## config.mk

```make
export PLATFORM = asap7
export DESIGN_NAME = zstd_stream_arbiter_flat
export DESIGN_NICKNAME = d
export VERILOG_FILES = /design/src/rtl/zstd_stream_arbiter_if.sv /design/src/rtl/zstd_stream_arbiter.sv /design/src/flat_wrapper.sv
export SDC_FILE = /design/constraint.sdc
export NUM_CORES = 1
export LEC_CHECK = 0
export BUFFER_PORTS_ARGS = -buffer_cell BUFx2_ASAP7_75t_R
export CAP_MARGIN = 30
export CORE_MARGIN = 1
export CORE_UTILIZATION = 48
export CORNER = TC
export CTS_CLUSTER_DIAMETER = 5
export DETAILED_ROUTE_END_ITERATION = 8
export PLACE_DENSITY_LB_ADDON = 0.1
export SETUP_SLACK_MARGIN = 15.0
export SLEW_MARGIN = 5
export SYNTH_ARGS = -nofsm -noshare
export SYNTH_HDL_FRONTEND = slang
export SYNTH_SLANG_ARGS = --single-unit
```

## constraint.sdc

```tcl
# times in ps, capacitances in fF
create_clock -name clk -period 450 [get_ports clk]
set_input_delay 67.5 -clock clk [delete_from_list [all_inputs] [get_ports clk]]
set_output_delay 67.5 -clock clk [all_outputs]
set_load 0.5 [all_outputs]
```

## src/rtl/zstd_stream_arbiter_if.sv

```systemverilog
// rtl/zstd_stream_arbiter_if.sv - requester/consumer signal bundle for zstd_stream_arbiter
interface zstd_stream_arbiter_if #(
  parameter int Width     = 32,
  parameter int NumInputs = 4
);
  localparam int IdWidth = $clog2(NumInputs);

  logic [NumInputs*Width-1:0] in_data;
  logic [NumInputs-1:0]       in_valid;
  logic [NumInputs-1:0]       in_last;
  logic [NumInputs-1:0]       in_ready;
  logic [Width-1:0]           out_data;
  logic                       out_last;
  logic [IdWidth-1:0]         out_id;
  logic                       out_valid;
  logic                       out_ready;

  modport slave (
    input  in_data, in_valid, in_last, out_ready,
    output in_ready, out_data, out_last, out_id, out_valid
  );

  modport master (
    output in_data, in_valid, in_last, out_ready,
    input  in_ready, out_data, out_last, out_id, out_valid
  );
endinterface

```

## src/rtl/zstd_stream_arbiter.sv

```systemverilog
// rtl/zstd_stream_arbiter.sv - round-robin N-to-1 stream arbiter into a single-entry output buffer
// Optional whole-packet grant lock: define ZSTD_ARB_PACKET_LOCK_EN
module zstd_stream_arbiter #(
  parameter int Width     = 32,
  parameter int NumInputs = 4
) (
  input logic                  clk,
  input logic                  rst,
  zstd_stream_arbiter_if.slave bus
);
  localparam int IdWidth = $clog2(NumInputs);
  localparam logic [IdWidth-1:0] LastId = IdWidth'(NumInputs - 1);

  logic               full_q, full_d;
  logic [Width-1:0]   data_q, data_d;
  logic               last_q, last_d;
  logic [IdWidth-1:0] id_q, id_d;
  logic [IdWidth-1:0] ptr_q, ptr_d;

  logic               can_accept;
  logic               rr_found;
  logic [IdWidth-1:0] rr_id;
  logic [IdWidth:0]   sum;
  logic               cand_found;
  logic [IdWidth-1:0] cand_id;
  logic [IdWidth-1:0] cand_next;
  logic               accept;
  logic               ptr_adv;
  logic               force_lock;
  logic [IdWidth-1:0] lock_id;
  logic [Width-1:0]   sel_data;
  logic               sel_last;

  assign can_accept = !full_q || bus.out_ready;

  // First valid requester at or after ptr, wrapping modulo NumInputs
  always_comb begin
    rr_found = 1'b0;
    rr_id    = '0;
    sum      = '0;
    for (int k = 0; k < NumInputs; k++) begin
      sum = {1'b0, ptr_q} + (IdWidth+1)'(k);
      if (sum >= (IdWidth+1)'(NumInputs)) begin
        sum = sum - (IdWidth+1)'(NumInputs);
      end
      if (!rr_found && bus.in_valid[sum[IdWidth-1:0]]) begin
        rr_found = 1'b1;
        rr_id    = sum[IdWidth-1:0];
      end
    end
  end

  assign cand_found = force_lock ? bus.in_valid[lock_id] : rr_found;
  assign cand_id    = force_lock ? lock_id : rr_id;
  assign accept     = cand_found && can_accept && !rst;
  assign cand_next  = (cand_id == LastId) ? '0 : cand_id + IdWidth'(1);

  always_comb begin
    sel_data = '0;
    sel_last = 1'b0;
    for (int k = 0; k < NumInputs; k++) begin
      if (cand_id == IdWidth'(k)) begin
        sel_data = bus.in_data[k*Width +: Width];
        sel_last = bus.in_last[k];
      end
    end
  end

  always_comb begin
    bus.in_ready = '0;
    if (accept) begin
      bus.in_ready[cand_id] = 1'b1;
    end
  end

`ifdef ZSTD_ARB_PACKET_LOCK_EN
  typedef enum logic {IDLE, LOCKED} state_e;

  state_e             state_q, state_d;
  logic [IdWidth-1:0] lock_id_q, lock_id_d;

  always_ff @(posedge clk or posedge rst) begin
    if (rst) begin
      state_q   <= IDLE;
      lock_id_q <= '0;
    end else begin
      state_q   <= state_d;
      lock_id_q <= lock_id_d;
    end
  end

  always_comb begin
    state_d   = state_q;
    lock_id_d = lock_id_q;
    case (state_q)
      IDLE: begin
        if (accept && !sel_last) begin
          state_d   = LOCKED;
          lock_id_d = cand_id;
        end
      end
      LOCKED: begin
        if (accept && sel_last) begin
          state_d = IDLE;
        end
      end
      default: state_d = IDLE;
    endcase
  end

  // Pointer only moves when a packet closes, so a locked packet resumes RR after its owner
  always_comb begin
    force_lock = (state_q == LOCKED);
    lock_id    = lock_id_q;
    ptr_adv    = accept && sel_last;
  end
`else
  assign force_lock = 1'b0;
  assign lock_id    = '0;
  assign ptr_adv    = accept;
`endif

  // Drain and refill in the same cycle keeps full set
  always_comb begin
    full_d = full_q;
    data_d = data_q;
    last_d = last_q;
    id_d   = id_q;
    ptr_d  = ptr_q;
    if (accept) begin
      full_d = 1'b1;
      data_d = sel_data;
      last_d = sel_last;
      id_d   = cand_id;
    end else if (bus.out_ready) begin
      full_d = 1'b0;
    end
    if (ptr_adv) begin
      ptr_d = cand_next;
    end
  end

  always_ff @(posedge clk or posedge rst) begin
    if (rst) begin
      full_q <= 1'b0;
      data_q <= '0;
      last_q <= 1'b0;
      id_q   <= '0;
      ptr_q  <= '0;
    end else begin
      full_q <= full_d;
      data_q <= data_d;
      last_q <= last_d;
      id_q   <= id_d;
      ptr_q  <= ptr_d;
    end
  end

  assign bus.out_valid = full_q;
  assign bus.out_data  = data_q;
  assign bus.out_last  = last_q;
  assign bus.out_id    = id_q;
endmodule

```

## src/flat_wrapper.sv

```systemverilog
// flat-port wrapper written by rule: the top's interface ports become plain ports
module zstd_stream_arbiter_flat 
#(
  parameter int Width     = 32,
  parameter int NumInputs = 4
)
  (clk, rst, bus_in_data, bus_in_valid, bus_in_last, bus_out_ready, bus_in_ready, bus_out_data, bus_out_last, bus_out_id, bus_out_valid);
  zstd_stream_arbiter_if #(.Width(Width), .NumInputs(NumInputs)) bus_i ();
  input logic clk;
  input logic rst;
  input wire logic [$bits(bus_i.in_data)-1:0] bus_in_data;
  input wire logic [$bits(bus_i.in_valid)-1:0] bus_in_valid;
  input wire logic [$bits(bus_i.in_last)-1:0] bus_in_last;
  input wire logic [$bits(bus_i.out_ready)-1:0] bus_out_ready;
  output wire logic [$bits(bus_i.in_ready)-1:0] bus_in_ready;
  output wire logic [$bits(bus_i.out_data)-1:0] bus_out_data;
  output wire logic [$bits(bus_i.out_last)-1:0] bus_out_last;
  output wire logic [$bits(bus_i.out_id)-1:0] bus_out_id;
  output wire logic [$bits(bus_i.out_valid)-1:0] bus_out_valid;
  assign bus_i.in_data = bus_in_data;
  assign bus_i.in_valid = bus_in_valid;
  assign bus_i.in_last = bus_in_last;
  assign bus_i.out_ready = bus_out_ready;
  assign bus_in_ready = bus_i.in_ready;
  assign bus_out_data = bus_i.out_data;
  assign bus_out_last = bus_i.out_last;
  assign bus_out_id = bus_i.out_id;
  assign bus_out_valid = bus_i.out_valid;
  zstd_stream_arbiter #(.Width(Width), .NumInputs(NumInputs)) u_core (.clk(clk), .rst(rst), .bus(bus_i));
endmodule
```

After elaboration in Yosys (flattened, before gate mapping)

Index checks and enable logic that the tools add are counted.

Word-level logic and storage cells: 74
Register bits: 38
Output and inout port bits: 40

Equality and inequality tests: 3
Add/subtract/negate cells: 8
Reduce and logical (&&, ||, !) cells: 14
Multiplexer cells: 34
$lt $le $gt $ge: 10

Operator list:

| operator                                                    | count |
|---|---|
| two-way mux 32 bit                                          | 4 |
| two-way mux 2 bit                                           | 9 |
| less-than comparator 2 x 3 -> 1 bit (second input constant) | 5 |
| two-way mux 1 bit                                           | 15 |
| >= comparator 3 bit (second input constant)                 | 3 |
| binary-select mux 1 bit (select 2 bit)                      | 4 |
| subtractor 2 x 1 -> 2 bit (second input constant)           | 4 |
| adder 2 x 2 -> 3 bit (second input constant)                | 2 |
| logical AND 1 bit                                           | 6 |
| logical NOT 1 bit                                           | 5 |
| equality test 2 bit (second input constant)                 | 2 |
| two-way mux 4 bit                                           | 1 |
| adder 2 x 1 -> 3 bit (second input constant)                | 1 |
| >= comparator 2 x 3 -> 1 bit (second input constant)        | 1 |
| adder 2 x 1 -> 2 bit (second input constant)                | 1 |
| demux 1 bit (select 2 bit)                                  | 1 |
| equality test 2 x 1 -> 1 bit (second input constant)        | 1 |
| >= comparator 2 x 1 -> 1 bit (second input constant)        | 1 |
| logical NOT 2 bit                                           | 1 |
| nonzero test 2 bit                                          | 1 |
| logical OR 1 bit                                            | 1 |

Logic depth before layout (Yosys ltp)

Gate-level depths: netlist of the first run.

Word-level depth: 19
Gate-level depth with buffers: 7
Gate-level depth less buffers: 5

Least setup slack after synthesis of the first run

No wires, ideal clock.

Path type: input -> output
Start: input rst
End: output bus_in_ready[0]
Path slack: 40.3 ps
Cell stages on the path: 6
Data arrival time: 342.2 ps
Cell sequence: INVx1 > OA21x2 > OA21x2 > BUFx3 > BUFx2 > AND2x2

Word-level cells in the longest chain between the ends: 3

RTL lines:

| item              | RTL line                  | RTL |
|---|---|---|
| from (decl)       | flat_wrapper.sv:10        | `input logic rst;` |
| logical NOT 1 bit | zstd_stream_arbiter.sv:55 | `assign accept = cand_found && can_accept && !rst;` |
| logical AND 1 bit | zstd_stream_arbiter.sv:55 |  |
| two-way mux 4 bit | zstd_stream_arbiter.sv:71 | `if (accept) begin` |
| to (decl)         | flat_wrapper.sv:15        | `output wire logic [$bits(bus_i.in_ready)-1:0] bus_in_ready;` |

No other way between the ends.

Final worst setup path of the first run

Start: register u_core.ptr_q[1]
End: output bus_in_ready[3]

Word-level cells in the longest chain between the ends: 19
Elaborated cells on any way between the ends: 45
Those cells by class: 7 x add/sub; 6 x order compare; 23 x mux; 9 x reduce/logical

RTL lines:

| item                                                                          | RTL line                   | RTL |
|---|---|---|
| from (decl)                                                                   | zstd_stream_arbiter.sv:18  | `logic [IdWidth-1:0] ptr_q, ptr_d;` |
| from (signal assigned)                                                        | zstd_stream_arbiter.sv:155 | `ptr_q <= ptr_d;` |
| parallel branches: the longest is 18 deep, another holds adder 2 x 1 -> 3 bit | -                          |  |
| two-way mux 4 bit (*)                                                         | zstd_stream_arbiter.sv:71  |  |

Mark *: on every way between the ends. The select of a mux whose other input is x is not followed.

==> impl_results.md, run 1 <==
* CTS tree: done
* Clock Tree Buf Depth at 2
* Number of global-route vias before repair at 4511
* Place WS at 101.8 ps
* Clk root buf: BUFx2
* Crit-path max FO at 14
* Syn avg cell area at 0.1365 um^2
* Synth warnings at 1
* Drc violations at 0
* Yosys cell types at 23
* RR Endpoint: u_core.bus.out_data[16]
* Fillers at 557
* Largest net degree at the start of global routing at 39
* DR vias/cell at 7.716
* Post-route ant nets at 0
* Fin. max-slew vios at 0
* CP max stage delay at 103 ps
* Antenna cells at 0
* H-tree Lvls at 2
* Worst-Margin Slew at 249.2 ps
* Adder-Cell Fraction of Synth Area at 0%
* Post-synthesis sequential area ratio at 32.17%
* Area delta synth->final at 33.31%
* WL/cell at 2.448 um
* Starting Density at 49.29%
* RSZ-0062 raised after global routing: no
* Largest family of logic cells by synthesized area: compound AO/OA/AOI/OAI gates
* CP top delay family: flip-flops
* Final wirelength at 1447 um
* Critical path cell sequence: INVx2 > AO21x1 > OA211x2 > AND2x2 > BUFx2
* WS Path Type: reg2out
* Hold wc startpoint: bus_out_ready
* Share of post-route cells with drive strength above 1 at 66.99%
* Setup crit start: u_core.ptr_q[1]
* Outcome: complete, no violations
* Maxcap violations at 0
* Post-DP HPWL at 1036 um
* First-pass GRT wire length at 2189 um
* Total stage count of the critical path at 5
* Die height at 11.66 um
* Final worst setup slack at 52.38 ps
* Setup crit end: bus_in_ready[3]
* Nets at 659
* Peak Freq at 2515 MHz
* Final setup TNS at 0 ps
* Final setup violation count at 0
* DR pass1 iterations at 4
* Synthesis-stage register bit count at 38
* Most frequent cells in the layout: BUFx2, OA211x2, INVx1, OA21x2
* GP Congestion at 0.5554
* Row count at 35
* Initial DRC count at 223
* Area fraction in compound gates after synthesis at 53.53%
* Total CTS buffers at 5
* FF-to-FF Start: u_core.ptr_q[0]
* Skew final at 5.414 ps
* GRT Util Overall at 12.64%
* Max_slew headroom at 22.11%
* CTS resizes at 0
* Power per Cell Area at 7612 nW/um^2
* Via count at 4560
* Reg2reg path depth at 5
* Most common cell after layout, fill and taps aside: BUFx2
* Worst EP arrival at 330 ps
* Worst-skew pair later-pin latency at 54 ps
* IO Port Bufs at 178
* Synthesized instance count at 328
* Maximum VDD drop at 2.105 mV
* Placeable Area at 90.83 um^2
* Min Tclk post-route at 397.6 ps
* Hold Crit Class: in2reg
* CP Capture Type: output port
* CTS clk-pin slew, worst paths at 38 ps
* CP max stage cell: DFFASRHQNx1
* CP required at 383 ps
* Mapped Area at 44.78 um^2
* # IOs at 179
* Area of the die at 135.9 um^2
* R2R setup slack at 113 ps
* XOR/XNOR share of the synthesized area at 0%
* Final period utilization at 88.36%
* Leak Pwr at 42.35 nW
* Hold_buf cts at 0
* CTS sink count at 38
* Simple-gate share of the synthesized area at 2.670%
* Setup bufs post-CTS at 0
* CP Buf/Inv Count at 2
* Width of the die at 11.66 um
* Overflow after GRT at 0
* Fin. Hold Viols at 0
* CP Launch Type: register
## cell type report
| cell class | instances | area, um^2 | share of cell area [%] |
|---|---|---|---|
| multi-input combinational | 208 | 25.17 | 42.16 |
| sequential | 38 | 14.41 | 24.13 |
| timing repair buffer | 185 | 13.59 | 22.77 |
| tap | 70 | 2.041 | 3.420 |
| inverter | 44 | 1.939 | 3.249 |
| tie | 38 | 1.662 | 2.785 |
| clock buffer | 8 | 0.8894 | 1.490 |
## how the worst min path moves through the flow
stage / end / slack (ps) / depth (start not counted)
floorplan: u_core.bus.out_id[1] / 69 / 2
global placement: u_core.bus.out_id[0] / 71 / 2
finish: u_core.bus.out_valid / 35 / 3
global route: u_core.bus.out_valid / 34 / 3
CTS: u_core.bus.out_valid / 36 / 3
detailed placement: u_core.bus.out_id[0] / 70 / 2
## stage by stage
| stage | power [mW] | area (um^2) | instances | util [%] | hold WS [ps] |
|---|---|---|---|---|---|
| after global placement | 0.3859 | 58.80 | 583 | 64.74 | 71.33 |
| after CTS | 0.4530 | 59.69 | 591 | 65.71 | 35.95 |
| after floorplan | 0.3297 | 46.39 | 365 | - | 68.69 |
| after global routing | 0.4693 | 59.69 | 591 | 65.71 | 34.34 |
| final | 0.4544 | 59.69 | 591 | 65.71 | 35.18 |
| after detailed placement | 0.3886 | 58.80 | 583 | 64.74 | 70.15 |
## registers in the layout, indices dropped and copies added (netlist names)
register,flops
u_core.bus.out_data,32
u_core.bus.out_id,2
u_core.bus.out_last,1
u_core.bus.out_valid,1
u_core.ptr_q,2
## cells in the mapped netlist (all sizes together)
cell	count	area [um^2]
OR2	1	0.08748
OA211	71	8.281
DFFASRHQN	38	14.41
NAND2	3	0.3208
AO221	34	4.972
TIEHI	1	0.04374
AO22	1	0.1312
OAI21	4	0.4666
OA21	42	4.287
AO21	8	0.6998
BUF	37	3.222
NOR2	1	0.08748
OA22	33	4.811
AND2	6	0.5249
INV	44	1.939
OR3	2	0.1750
AOI21	1	0.1166
AOI221	1	0.2041
## report_power, final
part,switching [mW],internal [mW]
logic,0.112,0.133
clock network,0.0339,0.0336
registers,0.0125,0.129
total,0.159,0.296
## cells by family (layout without fill, tap and decap cells)
family / Yosys count / in the layout
other cells: 1 / 38
simple gates: 13 / 13
buf+inv: 81 / 237
compound gates: 195 / 195
flops: 38 / 38
## worst reg2reg max path, stage by stage, from the launching register on
cell and delay, ps:
DFFASRHQNx1 105, AO22x1 82, BUFx3 53, OA211x2 37, OA21x2 21, OA22x2 22
## metal layers
layer / track usage [%] / share of wire (%) / vias to the layer above / wire [um]
M1: - / - / 1619 / -
M2: 25.82 / 32 / 2369 / 462
M3: 25.53 / 46 / 444 / 668
M4: 4.020 / 12 / 128 / 179
M5: 6.581 / 9.5 / 0 / 137
M6: 0 / 0 / 0 / 0
M7: 0 / 0 / - / 0
(Power assumes the default switching activity.)
==> run 2: changes to the inputs <==
--- a/config.mk
+++ b/config.mk
@@ -8,11 +8,10 @@
 export BUFFER_PORTS_ARGS = -buffer_cell BUFx2_ASAP7_75t_R
 export CAP_MARGIN = 30
 export CORE_MARGIN = 1
-export CORE_UTILIZATION = 48
+export CORE_UTILIZATION = 25
 export CORNER = TC
 export CTS_CLUSTER_DIAMETER = 5
 export DETAILED_ROUTE_END_ITERATION = 8
-export PLACE_DENSITY_LB_ADDON = 0.1
 export SETUP_SLACK_MARGIN = 15.0
 export SLEW_MARGIN = 5
 export SYNTH_ARGS = -nofsm -noshare
==> run 2 against run 1 <==
  * Cell area rose by 1.5%
  * Core utilization fell by 31 points
  * Setup slack got worse by 0.99 ps
  * Global-route usage is 4.3 points lower
  * Routed wire length up 14%
  * Sequential power hardly changed
  * Sequential cell count unchanged
==> impl_results.md, run 2 (same netlist as run 1, synthesis figures left out) <==
* CP required at 383 ps
* Min Tclk post-route at 398.6 ps
* R2R setup slack at 127 ps
* FF-to-FF Start: u_core.ptr_q[0]
* Clk root buf: BUFx4
* Overflow after GRT at 0
* Hold Crit Class: in2reg
* Power per Cell Area at 7689 nW/um^2
* Leak Pwr at 42.52 nW
* M2 WL at 553 um
* DR pass1 iterations at 4
* Via count at 4489
* Final period utilization at 88.58%
* # IOs at 179
* Pwr Total at 0.4658 mW
* Skew final at 2.681 ps
* Fin. max-slew vios at 0
* Maximum VDD drop at 1.641 mV
* Number of global-route vias before repair at 4479
* Setup bufs post-CTS at 0
* GRT Util Overall at 8.299%
* Worst Hold End: u_core.bus.out_valid
* CTS tree: done
* Antenna cells at 0
* Most frequent cells in the layout: BUFx2, OA211x2, OA21x2, INVx1
* First-pass GRT wire length at 2375 um
* Drc violations at 0
* Starting Density at 25.37%
* Placeable Area at 176.5 um^2
* Reg2reg path depth at 5
* Final setup violation count at 0
* Hold wc startpoint: bus_out_ready
* CTS sink count at 38
* RSZ-0062 raised after global routing: no
* M3 WL post-DR at 785 um
* Worst EP arrival at 331 ps
* Crit-path max FO at 15
* Largest net degree at the start of global routing at 39
* Worst-Margin Slew at 261.4 ps
* Peak Freq at 2509 MHz
* CP Capture Type: output port
* Share of post-route cells with drive strength above 1 at 67.12%
* Area of the die at 236.6 um^2
* Total CTS buffers at 5
* DR vias/cell at 7.264
* Post-DP HPWL at 1197 um
* Post-route ant nets at 0
* Area delta synth->final at 35.30%
* Hold path cells at 3
* Width of the die at 15.38 um
* H-tree Lvls at 2
* IO Port Bufs at 178
* CP Launch Type: register
* CTS resizes at 0
* Nets at 658
* Max_slew headroom at 18.30%
* GP Congestion at 0.5535
* Row count at 49
* Maxcap violations at 0
* Fillers at 906
* Outcome: complete, no violations
* Initial DRC count at 162
* Fin. Hold Viols at 0
* WS Path Type: reg2out
* Max FFs per register at 32
* M4 routed WL at 187 um
* Final wirelength at 1649 um
* Worst-skew pair later-pin latency at 57 ps
* Hold Slack at 36.86 ps
* Clock Tree Buf Depth at 2
* Most common cell after layout, fill and taps aside: BUFx2
* CTS clk-pin slew, worst paths at 23 ps
* RR Endpoint: u_core.bus.out_data[11]
* WL/cell at 2.668 um
* Final setup TNS at 0 ps
* Die height at 15.38 um
* Hold_buf cts at 0
==> run 2: critical path, cell delays in order, from the launching register on <==
cell and delay (ps):
DFFASRHQNx1 97, INVx2 33, AO21x1 30, OA211x2 60
AND2x2 33, BUFx2 19
==> run 2: worst max path at each step <==
stage,to,startpoint,slack [ps]
final,bus_in_ready[2],u_core.ptr_q[1],51
after global routing,bus_in_ready[2],u_core.ptr_q[1],40
after CTS,bus_in_ready[2],u_core.ptr_q[1],52
after detailed placement,bus_in_ready[0],bus_in_valid[2],112
after global placement,bus_in_ready[0],bus_in_valid[3],115
after floorplan,bus_in_ready[0],rst,40
==> run 2: cell type report <==
| class | instances | area (um^2) | share of cell area, % |
|---|---|---|---|
| Clock buffer | 8 | 1.035 | 1.709 |
| Inverter | 44 | 1.954 | 3.225 |
| Multi-Input combinational cell | 208 | 25.17 | 41.54 |
| Sequential cell | 38 | 14.41 | 23.78 |
| Tap cell | 98 | 2.858 | 4.717 |
| Tie cell | 38 | 1.662 | 2.744 |
| Timing Repair Buffer | 184 | 13.50 | 22.29 |
==> run 2: through the flow <==
step	area [um^2]	instances	util (%)	setup WS, ps
after CTS	60.58	618	34.33	52.12
after global routing	60.58	618	34.33	40.30
after global placement	59.54	610	33.74	114.6
after detailed placement	59.54	610	33.74	111.8
after floorplan	46.39	365	-	40.30
final	60.58	618	34.33	51.40
==> run 2: per-layer routing <==
layer / part of all wire, % / GRT usage, % / vias up
M7: 0 / 0 / -
M3: 48 / 16.90 / 353
M2: 34 / 16.62 / 2395
M1: - / - / 1617
M5: 7.4 / 3.561 / 0
M4: 11 / 3.391 / 124
M6: 0 / 0 / 0
==> run 2: report_power, final <==
part | switching (mW) | leakage (nW) | internal, mW
Combinational | 0.114 | 34.2 | 0.132
Sequential | 0.0124 | 7.01 | 0.130
Clock | 0.0349 | 1.31 | 0.0423
Total | 0.161 | 42.5 | 0.304
==> run 3: changes to the inputs <==
--- a/config.mk
+++ b/config.mk
@@ -8,11 +8,13 @@
 export BUFFER_PORTS_ARGS = -buffer_cell BUFx2_ASAP7_75t_R
 export CAP_MARGIN = 30
 export CORE_MARGIN = 1
-export CORE_UTILIZATION = 25
+export CORE_UTILIZATION = 48
 export CORNER = TC
 export CTS_CLUSTER_DIAMETER = 5
 export DETAILED_ROUTE_END_ITERATION = 8
+export PLACE_DENSITY = 0.83
 export SETUP_SLACK_MARGIN = 15.0
+export SKIP_CTS_REPAIR_TIMING = 1
 export SLEW_MARGIN = 5
 export SYNTH_ARGS = -nofsm -noshare
 export SYNTH_HDL_FRONTEND = slang
==> run 3 against run 2 <==
  * Via count is 0.94% higher
  * Clock skew is 2.9 ps higher
  * Setup slack better by 13 ps
  * Largest cell class unchanged
==> impl_results.md, run 3 (same netlist as run 1, synthesis figures left out) <==
* Outcome: complete, no violations
* Reg2reg path depth at 5
* Final period utilization at 85.63%
* RSZ-0062 raised after global routing: no
* Fin. Hold Viols at 0
* Hold Crit Class: in2reg
* Post-Layout Inst Area at 59.76 um^2
* Peak Freq at 2595 MHz
* Most frequent cells in the layout: BUFx2, OA211x2, INVx1, OA21x2
* Nets at 660
* Hold path cells at 3
* CP top delay family: flip-flops
* # IOs at 179
* Antenna cells at 0
* Number of global-route vias before repair at 4499
* CP Capture Type: output port
* Max FFs per register at 32
* Post-DP HPWL at 1042 um
* WL/cell at 2.400 um
* Largest net degree at the start of global routing at 39
* DR vias/cell at 7.654
* Critical path cell sequence: INVx2 > AO21x1 > OA211x2 > AND2x2 > BUFx2
* Leak Pwr at 42.48 nW
* Worst EP arrival at 318 ps
* Maxcap violations at 0
* CTS sink count at 38
* Post-DP Area at 58.95 um^2
* Placeable Area at 90.83 um^2
* CTS tree: done
* Starting Density at 49.29%
* Final worst setup slack at 64.64 ps
* Share of post-route cells with drive strength above 1 at 67.05%
* Total stage count of the critical path at 5
* Pwr Total at 0.4499 mW
* Most common cell after layout, fill and taps aside: BUFx2
* Power per Cell Area at 7528 nW/um^2
* IO Port Bufs at 178
* Final setup violation count at 0
* Max_slew headroom at 21.54%
* Crit-path max FO at 15
* Die height at 11.66 um
* Post-route ant nets at 0
* Area of the die at 135.9 um^2
* Clock Tree Buf Depth at 2
* Drc violations at 0
* Via count at 4531
* CP Buf/Inv Count at 2
* DR pass1 iterations at 4
* Total CTS buffers at 5
* Non-Filler Instances at 592
* Hold Slack at 37.51 ps
* Skew final at 5.544 ps
* Worst-skew pair later-pin latency at 54 ps
* CP required at 383 ps
* Placed Cells at 584
* WS Path Type: reg2out
* Final wirelength at 1421 um
* Maximum VDD drop at 2.333 mV
* First-pass GRT wire length at 2172 um
* Fin. max-slew vios at 0
* CP Launch Type: register
* CTS clk-pin slew, worst paths at 37 ps
* Initial DRC count at 273
* CP max stage delay at 99 ps
* Overflow after GRT at 0
* Width of the die at 11.66 um
* GRT Util Overall at 12.44%
* Place WS at 124.6 ps
* Utilization after layout at 65.79%
* Min Tclk post-route at 385.4 ps
* Row count at 35
* H-tree Lvls at 2
* R2R setup slack at 122 ps
* Clk root buf: BUFx2
* Final setup TNS at 0 ps
* Worst-Margin Slew at 251.1 ps
* GP Congestion at 0.5447
* Area delta synth->final at 33.47%
* CP max stage cell: DFFASRHQNx1
run 3: cell count changes in the layout (fill, tap and decap cells not counted), sizes merged:
cell,previous run,this run
BUF,192,194
run 3: final cells by class:
type | instances | area, um^2
repair buffers | 186 | 13.73
clock buffers | 8 | 0.8165
fillers | 531 | 31.07
multi-input cells | 208 | 25.17
well taps | 70 | 2.041
inverters | 44 | 1.939
tie cells | 38 | 1.662
flip-flops and latches | 38 | 14.41
run 3: worst min-delay path: stages:
cell and delay (ps):
BUFx2 17, INVx1 8, AO21x1 19
run 3: per-layer routing:
layer  GRT usage, %  wire length, um  up-vias
M7                0                0        -
M6                0                0        0
M5            6.795              134        0
M4            3.931              184      126
M3            25.01              674      424
M2            25.29              427     2360
M1                -                -     1621
run 3: path summary, 6_finish.rpt:
kind | start | end
min | bus_out_ready | u_core.bus.out_valid
max | u_core.ptr_q[1] | bus_in_ready[2]
max reg2reg | u_core.ptr_q[0] | u_core.bus.out_data[12]
min reg2reg | u_core.bus.out_id[1] | u_core.bus.out_id[1]
min in group asynchronous | rst | u_core.bus.out_valid
max in group asynchronous | rst | u_core.bus.out_data[18]
run 3: report_power, final:
group | internal [mW] | switching (mW) | total (mW)
logic | 0.133 | 0.111 | 0.245
clock network | 0.0302 | 0.0332 | 0.0634
registers | 0.129 | 0.0125 | 0.142
total | 0.293 | 0.157 | 0.450
